===== src/rtl/store_commit_buffer.sv =====
`default_nettype none
// ============================================================================
// Module      : store_commit_buffer
// Description : Store data buffer. Holds stores in program order from
//               allocation until they drain to the D-cache write port.
//               Entries are speculative until the ROB commits them, and
//               branch-miss flushes remove the youngest speculative entries.
//               Optional store-to-load forwarding is enabled by STORE_FWD_EN.
// Revision    : 1.0 - initial release
// ============================================================================
module store_commit_buffer #(
    parameter int DEPTH  = 8,
    parameter int ADDR_W = 32,
    parameter int DATA_W = 32
) (
    input  logic                    clk,
    input  logic                    rst_n,
    input  logic                    alloc_valid,
    input  logic [ADDR_W-1:0]       alloc_addr,
    input  logic [DATA_W-1:0]       alloc_data,
    input  logic [DATA_W/8-1:0]     alloc_mask,
    output logic                    alloc_ready,
    input  logic                    store_commit_0_valid,
    input  logic                    store_commit_1_valid,
    input  logic                    store_flush_0_valid,
    input  logic                    store_flush_1_valid,
    output logic                    mem_req_valid,
    output logic [ADDR_W-1:0]       mem_req_addr,
    output logic [DATA_W-1:0]       mem_req_data,
    output logic [DATA_W/8-1:0]     mem_req_mask,
    input  logic                    mem_req_ready,
    output logic [$clog2(DEPTH):0]  entry_count,
    output logic                    empty
`ifdef STORE_FWD_EN
    ,
    input  logic [ADDR_W-1:0]       fwd_addr,
    output logic                    fwd_hit,
    output logic [DATA_W-1:0]       fwd_data,
    output logic [DATA_W/8-1:0]     fwd_mask
`endif
);

    localparam int c_idx_w  = $clog2(DEPTH);
    localparam int c_ptr_w  = c_idx_w + 1;
    localparam int c_mask_w = DATA_W / 8;

    logic [ADDR_W-1:0]   r_addr [DEPTH];
    logic [DATA_W-1:0]   r_data [DEPTH];
    logic [c_mask_w-1:0] r_mask [DEPTH];

    logic [c_ptr_w-1:0]  r_head;
    logic [c_ptr_w-1:0]  r_cptr;
    logic [c_ptr_w-1:0]  r_tail;

    logic [c_ptr_w-1:0]  w_committed;
    logic [c_ptr_w-1:0]  w_spec;
    logic [c_ptr_w-1:0]  w_count;
    logic [c_ptr_w-1:0]  w_ncommit;
    logic [c_ptr_w-1:0]  w_nflush;
    logic [c_ptr_w-1:0]  w_commit_apply;
    logic [c_ptr_w-1:0]  w_spec_left;
    logic [c_ptr_w-1:0]  w_flush_apply;
    logic                w_flush_any;
    logic                w_alloc_fire;
    logic                w_drain_fire;

    assign w_committed = r_cptr - r_head;
    assign w_spec      = r_tail - r_cptr;
    assign w_count     = r_tail - r_head;

    // A lone commit_1 still counts as a single commit, which the sum gives.
    assign w_ncommit = c_ptr_w'(store_commit_0_valid) + c_ptr_w'(store_commit_1_valid);
    assign w_nflush  = c_ptr_w'(store_flush_0_valid) + c_ptr_w'(store_flush_1_valid);

    // Commits are applied before flushes, so flushes only see what is left.
    assign w_commit_apply = (w_ncommit > w_spec) ? w_spec : w_ncommit;
    assign w_spec_left    = w_spec - w_commit_apply;
    assign w_flush_apply  = (w_nflush > w_spec_left) ? w_spec_left : w_nflush;

    assign w_flush_any  = store_flush_0_valid | store_flush_1_valid;
    assign alloc_ready  = (w_count < c_ptr_w'(DEPTH)) && !w_flush_any;
    assign w_alloc_fire = alloc_valid && alloc_ready;

    assign mem_req_valid = (w_committed != '0);
    assign mem_req_addr  = r_addr[r_head[c_idx_w-1:0]];
    assign mem_req_data  = r_data[r_head[c_idx_w-1:0]];
    assign mem_req_mask  = r_mask[r_head[c_idx_w-1:0]];
    assign w_drain_fire  = mem_req_valid && mem_req_ready;

    assign entry_count = w_count;
    assign empty       = (r_tail == r_head);

    always_ff @(posedge clk) begin
        if (!rst_n) begin
            r_head <= '0;
            r_cptr <= '0;
            r_tail <= '0;
        end else begin
            r_head <= r_head + c_ptr_w'(w_drain_fire);
            r_cptr <= r_cptr + w_commit_apply;
            r_tail <= r_tail - w_flush_apply + c_ptr_w'(w_alloc_fire);
        end
    end

    // Payload storage needs no reset: only slots between head and tail are read.
    always_ff @(posedge clk) begin
        if (rst_n && w_alloc_fire) begin
            r_addr[r_tail[c_idx_w-1:0]] <= alloc_addr;
            r_data[r_tail[c_idx_w-1:0]] <= alloc_data;
            r_mask[r_tail[c_idx_w-1:0]] <= alloc_mask;
        end
    end

    a_commit_in_range : assert property (@(posedge clk) disable iff (!rst_n)
        w_ncommit <= w_spec);

`ifdef STORE_FWD_EN
    logic [c_idx_w-1:0] w_slot;

    // Scan oldest to youngest so the youngest matching entry overrides.
    always_comb begin
        fwd_hit  = 1'b0;
        fwd_data = '0;
        fwd_mask = '0;
        w_slot   = '0;
        for (int k = 0; k < DEPTH; k++) begin
            w_slot = r_head[c_idx_w-1:0] + c_idx_w'(k);
            if ((c_ptr_w'(k) < w_count) &&
                (r_addr[w_slot][ADDR_W-1:2] == fwd_addr[ADDR_W-1:2])) begin
                fwd_hit  = 1'b1;
                fwd_data = r_data[w_slot];
                fwd_mask = r_mask[w_slot];
            end
        end
    end
`endif

endmodule
`default_nettype wire

===== config.mk =====
export PLATFORM = asap7
export DESIGN_NAME = store_commit_buffer
export DESIGN_NICKNAME = d
export VERILOG_FILES = /design/src/rtl/store_commit_buffer.sv
export SDC_FILE = /design/constraint.sdc
export NUM_CORES = 1
export LEC_CHECK = 0
export BUFFER_PORTS_ARGS = -buffer_cell BUFx2_ASAP7_75t_R
export CAP_MARGIN = 25
export CORE_ASPECT_RATIO = 0.9
export CORE_MARGIN = 2
export CORE_UTILIZATION = 45
export CORNER = TC
export DETAILED_ROUTE_END_ITERATION = 8
export PLACE_DENSITY = 0.67
export SYNTH_ARGS = -nofsm -noshare
export SYNTH_HDL_FRONTEND = slang
export SYNTH_SLANG_ARGS = --single-unit
export TNS_END_PERCENT = 1

===== constraint.sdc =====
# times in ps, capacitances in fF
create_clock -name clk -period 635 [get_ports clk]
set_input_delay 31.75 -clock clk [delete_from_list [all_inputs] [get_ports clk]]
set_output_delay 31.75 -clock clk [all_outputs]
set_load 1 [all_outputs]

==> results.tsv, run 1 <==
metric	value	unit
outcome	finished, final reports clean	
die width	34.5	um
cell taking the most area after synthesis	DFFHQNx1	
Clock power frac	0.155	
initial core utilization	0.458	
ANT nets after route	0	
CTS resizes	0	
Post-Syn Area	376	sq um
synth warn	1	
DRC Markers	0	
post-synthesis register bit count	556	
Seq pwr share	0.409	
DRT Pass-1 Iters	5	
sequential area share after synthesis	0.432	
port buffer count	150	
initial drt markers	561	
worst skew pair latency	104	ps
Commonest cells post-synth	DFFHQNx1, AO21x1, NOR2x1, NAND2x1, INVx1	
Nets	3383	
total negative slack	0	ps
share of cells above drive strength 1	0.296	
CTS root buf	BUFx8	
worst-margin pin slew	275	ps
worst r2r path cells	13	
WP data required	603	ps
synthesis-to-layout area growth	10.4	%
worst hold-check path type	in -> reg	
first-pass GRT wire length	12700	um
Cell Area, Placed	381	sq um
final number of setup-violating endpoints	0	
synth top area cells	DFFHQNx1, AO21x1, NOR2x1	
GRT Total Usage	0.0877	
die area	1080	sq um
fin. max-slew vios	0	
internal power	3.46	mW
via count	26800	
WP data arrival	543	ps
Post-Syn Nets	3118	
number of global-route vias before repair	24000	
gr ovfl total	0	
Routed wire per std cell	2.31	um
Critical Path Start Type	register	
CTS tree	built	
Hold Crit Depth	5	
Async S/R FF share, synth	0	
Tmin final	574	ps
Max Fclk	1740	MHz
Final Instance Area	415	sq um
ys flop type	DFFHQNx1	
Rows	100	
clock tree buffer depth	3	
switching pwr	1.52	mW
final hold violation count	0	
Setup Crit Path Kind	reg -> out	
critical path endpoint category	primary output	
hpwl dp	4600	um
drt total wl	8260	um
clock slew at reported path FFs	18	ps
H-tree depth	1	
Worst VDD drop	0.00485	V
Cells after Synth	3036	
PwrDens	12000	nW/um^2
I/O pin cnt	151	
leakage power	378	nW
post-synth top area share	0.432	
Synth Area per Inst	0.124	sq um
diode count	0	
Combinational Power Share	0.435	
Die Ht	31.4	um
crit path max fanout	126	
RSZ-0062 raised after global routing	no	
largest net degree at the start of global routing	163	
core area	821	sq um
max-cap violations	0	
Setup WS post-layout	60.6	ps
dpl ws	114	ps
Netlist cell types	30	
Slew headroom	0.142	
Sw Share	0.305	
vias per cell	7.51	
clk_skew	13.1	ps
most frequent cell after synthesis	DFFHQNx1	
CTS Buf Count	30	
# fillers	4109	
Tcrit/Tclk final	0.905	
Placer Congestion	0.540	
clk sinks	556	
## worst paths after layout
path | end | slack [ps] | from
setup / recovery | mem_req_addr[29] | 61 | r_head[1]
hold / removal | r_tail[2] | 7 | store_flush_1_valid
setup reg to reg | r_tail[3] | 96 | r_cptr[0]
hold reg to reg | r_data[4][23] | 65 | r_data[4][23]
## flip-flops by register name (all words and copies together), names as in the netlist
name and cells:
r_addr 256, r_cptr 4, r_data 256, r_head 4
r_mask 32, r_tail 4
## cell usage in the layout (no fill, tap or decap), drive strengths merged, types with 3 or more instances in the layout
cell    count
AND2       12
AND3       78
AND4       13
AO21      547
BUF       523
DFFHQN    556
FA          6
INV       299
NAND2     346
NOR2      414
OA21      206
OA211     207
OAI21       3
OR2         3
OR3        74
OR4         6
XNOR2      13
XOR2        6
## critical path, stage by stage (launching register included)
cell and delay (ps):
DFFHQNx3 72, BUFx6f 60, BUFx10 65, BUFx24 51
OA211x2 58, OR3x1 31, OA21x2 19, BUFx2 20
## metal layers
| layer | routed length [um] | global-route usage | vias to the layer above |
|---|---|---|---|
| M4 | 727 | 0.0150 | 172 |
| M7 | 0 | 0 | - |
| M2 | 3360 | 0.215 | 14700 |
| M5 | 178 | 0.0120 | 0 |
| M3 | 3990 | 0.181 | 1485 |
| M1 | - | - | 10500 |
| M6 | 0 | 0 | 0 |
## power by group through the flow
| stage | Clock [mW] | Combinational [mW] | Sequential, mW |
|---|---|---|---|
| floorplan | 0 | 1.77 | 2.05 |
| global route | 0.809 | 2.28 | 2.05 |
| CTS | 0.781 | 2.17 | 2.04 |
| global placement | 0 | 2.08 | 2.07 |
| detailed placement | 0 | 2.10 | 2.08 |
| finish | 0.773 | 2.17 | 2.04 |
## cell families after synthesis
| group | Yosys count | share of synthesized area |
|---|---|---|
| adders and majority gates | 6 | 0.00326 |
| xor gates and xnor gates | 19 | 0.00811 |
| and+or+nand+nor | 950 | 0.222 |
| AOI/OAI and AO/OA | 971 | 0.252 |
| DFF | 556 | 0.432 |
| buffers and inverters | 534 | 0.0827 |
## layout make-up
class	instances	area, sq um	share of cell area
Timing Repair Buffer	473	36.9	0.0891
Sequential cell	556	162	0.391
Tap cell	251	7.32	0.0176
Clock buffer	50	12.6	0.0303
Multi-Input combinational cell	1946	182	0.440
Clock inverter	5	0.394	0.000949
Inverter	294	12.9	0.0312
## metrics by stage
step           hold WS (ps)  power [mW]  utilization  instances
4_1_cts               0.570        4.99        0.505       3574
2_1_floorplan          39.9        3.82            -       3036
5_1_grt                3.04        5.15        0.505       3575
3_5_place_dp           64.8        4.17        0.464       3237
6_report               6.73        4.97        0.505       3575
3_3_place_gp           64.7        4.15        0.464       3237
## what timing repair did
action,4_1_cts,5_1_grt
setup buffers,0,0
hold endpoints to repair,554,0
endpoints found under the setup margin,0,0
hold buffers,282,0
Note: power is estimated with default switching activity, not from simulation.
==> inputs of run 2 (changes only) <==
--- a/constraint.sdc
+++ b/constraint.sdc
@@ -4,2 +4,2 @@
 set_output_delay 31.75 -clock clk [all_outputs]
-set_load 1 [all_outputs]
+set_load 0.5 [all_outputs]
==> run 2 against run 1 <==
Fmax decreased by 1.6%. Final area about the same. Via count is 0.39% lower. Count of clock-buffer cells in the layout is the same. Core utilization is essentially flat. Die area unchanged. Sequential share of layout area is essentially flat. Non-clock buffer count stayed put. Sequential cell count unchanged. Critical path type unchanged.
==> results.tsv, run 2 (synthesized netlist as in run 1, its figures left out) <==
metric	value	unit
critical path endpoint category	primary output	
hpwl dp	4670	um
ANT nets after route	0	
drt total wl	8300	um
die area	1080	sq um
Slew headroom	0.0119	
leading cell type in the layout, fill and taps excluded	DFFHQNx1	
initial drt markers	450	
DRC Markers	0	
first-pass GRT wire length	12900	um
max-cap violations	0	
Cell Area, Placed	381	sq um
clk_skew	11.9	ps
post-layout instance count excluding filler cells	3576	
cell family with most CP delay	buffers and inverters	
Nets	3383	
core area	821	sq um
clock tree buffer depth	3	
clock slew at reported path FFs	18	ps
final number of setup-violating endpoints	0	
Tmin final	584	ps
Max Fclk	1710	MHz
initial core utilization	0.458	
dpl cells	3237	
Routed wire per std cell	2.32	um
Final Instance Area	415	sq um
port buffer count	150	
Critical Path Start Type	register	
Placer Congestion	0.538	
final hold violation count	0	
worst hold-check path type	in -> reg	
PwrDens	12000	nW/um^2
total negative slack	0	ps
I/O pin cnt	151	
gr ovfl total	0	
WP data arrival	552	ps
diode count	0	
number of global-route vias before repair	24600	
Die Ht	31.4	um
Tcrit/Tclk final	0.919	
most frequent cells in the layout	DFFHQNx1, AO21x1, BUFx2	
worst skew pair latency	104	ps
Worst VDD drop	0.00580	V
slowest cell on the critical path	BUFx10	
DRT Pass-1 Iters	4	
post-layout util	0.506	
CTS Buf Count	30	
vias per cell	7.48	
via count	26700	
share of cells above drive strength 1	0.296	
worst-margin pin slew	316	ps
CTS tree	built	
CTS root buf	BUFx8	
H-tree depth	1	
WP data required	603	ps
RSZ-0062 raised after global routing	no	
outcome	finished, final reports clean	
clk sinks	556	
leakage power	377	nW
Setup Crit Path Kind	reg -> out	
largest net degree at the start of global routing	155	
synthesis-to-layout area growth	10.5	%
die width	34.5	um
Fin Hold WS	8.82	ps
crit path max fanout	154	
sum of buffers and inverters on the critical path	3	
Rows	100	
cells along the critical path	BUFx6f, BUFx10, NAND2x1, OA211x2, OR3x1, OA21x2, BUFx2	
crit-path max cell delay	83	ps
GRT Total Usage	0.0888	
fin. max-slew vios	0	
==> run 2: final timing paths <==
kind | startpoint | end | slack [ps] | cells after the start
setup reg to reg | r_cptr[0] | r_tail[2] | 98 | 12
hold reg to reg | r_data[4][16] | r_data[4][16] | 65 | 2
setup / recovery | r_head[1] | mem_req_data[19] | 51 | 7
hold / removal | alloc_addr[14] | r_addr[7][14] | 9 | 5
==> run 2: stage by stage <==
stage / total power, mW / setup WS, ps
final: 4.99 / 51.3
after global routing: 5.16 / 17.5
after CTS: 5.00 / 65.0
after detailed placement: 4.15 / 112
after global placement: 4.12 / 129
after floorplan: 3.79 / 146
==> run 2: worst register-to-register path, stage by stage (launching register included) <==
cell      delay [ps]
DFFHQNx1          70
INVx1             22
AND2x2            26
FAx1              85
OA211x2           65
OA31x2            39
OR3x1             36
AO21x1            28
FAx1              42
XNOR2x2           48
OR3x1             30
AND3x1            17
BUFx2             18
==> run 2: timing repair <==
action,in CTS,in global routing
resized for setup,0,0
setup buffers,0,0
endpoints found under the hold margin,554,0
hold buffers,283,0
==> run 2: metal layers <==
layer,part of all wire,vias to the layer above,routed length (um),track usage
M1,-,10500,-,-
M2,0.40,14700,3360,0.220
M3,0.48,1414,4000,0.183
M4,0.091,157,753,0.0147
M5,0.022,0,185,0.0122
M6,0,0,0,0
M7,0,-,0,0
==> run 2: final cells by class <==
type                    count  area [sq um]
multi-input cells        1946           182
repair buffers            473          36.3
clock inverters             6         0.481
clock buffers              50          13.2
flip-flops and latches    556           162
fillers                  4094           406
inverters                 294          12.9
well taps                 251          7.32
==> run 2: where the power goes <==
group | internal (mW) | total, mW | switching, mW
clock network | 0.437 | 0.804 | 0.367
registers | 1.75 | 2.03 | 0.283
logic | 1.29 | 2.15 | 0.855
==> inputs of run 3 (changes only) <==
Settings changed: CORE_UTILIZATION 45 to 35, PLACE_DENSITY 0.67 to 0.56, SLEW_MARGIN set to 20.
==> run 3 against run 2 <==
Count of clock-buffer cells in the layout grew 1. Final area grew 1.3%. Worst hold slack worse by 1.5 ps. Via count shrank 1.7%. Cell count increased by 1.7%. Wire length rose by 3.2%. Setup slack got worse by 50 ps. First-iteration DRC count is 13% higher. Fmax shrank 7.9%. Core utilization shrank 11 points. Clock skew rose by 2.2 ps. Critical path type unchanged.
==> results.tsv, run 3 (synthesized netlist as in run 1, its figures left out) <==
metric	value	unit
outcome	finished, final reports clean	
die width	38.5	um
post-layout instance count excluding filler cells	3638	
hpwl dp	4780	um
total negative slack	0	ps
gr ovfl total	0	
core area	1060	sq um
PwrDens	11900	nW/um^2
WP data arrival	602	ps
Die Ht	35.1	um
worst-margin pin slew	274	ps
final hold violation count	0	
WL M2	3990	um
Tmin final	634	ps
largest net degree at the start of global routing	140	
Slew headroom	0.144	
drt total wl	8560	um
Max Fclk	1580	MHz
clock slew at reported path FFs	22	ps
fin. max-slew vios	0	
Cell Area, Placed	382	sq um
leakage power	386	nW
via count	26300	
Final Instance Area	420	sq um
worst hold-check path type	in -> reg	
clk sinks	556	
I/O pin cnt	151	
DRT Pass-1 Iters	3	
Critical Path Start Type	register	
clk_skew	14.1	ps
number of global-route vias before repair	23200	
routed wl M3	3870	um
initial core utilization	0.354	
critical path endpoint category	primary output	
Rows	114	
dpl cells	3271	
CTS resizes	0	
share of cells above drive strength 1	0.302	
worst skew pair latency	109	ps
# fillers	5353	
CTS tree	built	
Routed wire per std cell	2.35	um
Tcrit/Tclk final	0.998	
dpl ws	120	ps
WP data required	603	ps
GRT Total Usage	0.0734	
post-CTS setup buffers	0	
vias per cell	7.23	
Pwr Total	5.01	mW
port buffer count	150	
Placer Congestion	0.544	
Fin Hold WS	7.27	ps
Worst VDD drop	0.00293	V
H-tree depth	1	
CTS root buf	BUFx8	
Setup Crit Path Kind	reg -> out	
DRC Markers	0	
post-layout util	0.396	
ANT nets after route	0	
Nets	3411	
die area	1350	sq um
crit path max fanout	93	
RSZ-0062 raised after global routing	no	
most frequent cells in the layout	DFFHQNx1, AO21x1, BUFx2	
Setup WS post-layout	1.41	ps
leading cell type in the layout, fill and taps excluded	DFFHQNx1	
first-pass GRT wire length	12900	um
initial drt markers	510	
max-cap violations	0	
M4 routed WL	527	um
CTS Buf Count	31	
diode count	0	
synthesis-to-layout area growth	11.9	%
clock tree buffer depth	3	
final number of setup-violating endpoints	0	
-- run 3: report_power, final --
part,switching (mW),total [mW],internal [mW]
clock,0.374,0.808,0.434
combinational,0.859,2.18,1.32
sequential,0.277,2.03,1.75
-- run 3: critical path, stage by stage, from the launching register on --
cell      delay (ps)
DFFHQNx3          71
BUFx6f            38
BUFx10            80
BUFx24            47
OA211x2           62
OR3x1             30
OA21x2            18
BUFx2             19
-- run 3: layer usage --
metal,up-vias,part of all wire,track usage
M1,10600,-,-
M3,874,0.45,0.141
M2,14700,0.47,0.192
M4,133,0.062,0.0146
M5,0,0.021,0.0103
M7,-,0,0
M6,0,0,0
-- run 3: cell type report --
| type | instances | area [sq um] | area share |
|---|---|---|---|
| clock inverters | 5 | 0.539 | 0.00128 |
| well taps | 286 | 8.34 | 0.0198 |
| repair buffers | 500 | 40.7 | 0.0968 |
| inverters | 294 | 12.9 | 0.0308 |
| flip-flops and latches | 556 | 162 | 0.386 |
| clock buffers | 51 | 13.1 | 0.0311 |
| multi-input cells | 1946 | 182 | 0.434 |
-- run 3: what timing repair did --
item                                   in CTS  in global routing
endpoints found under the hold margin     556                  1
setup endpoints to repair                   0                  0
hold buffers                              304                  1
-- run 3: path summary, 6_finish.rpt --
path | from | endpoint | slack (ps) | cells past startpoint
worst max register to register | r_cptr[0] | r_tail[2] | 111 | 12
worst max-delay path | r_head[1] | mem_req_addr[30] | 1 | 7
worst min-delay path | alloc_data[17] | r_data[3][17] | 7 | 5
worst min register to register | r_addr[4][30] | r_addr[4][30] | 65 | 2
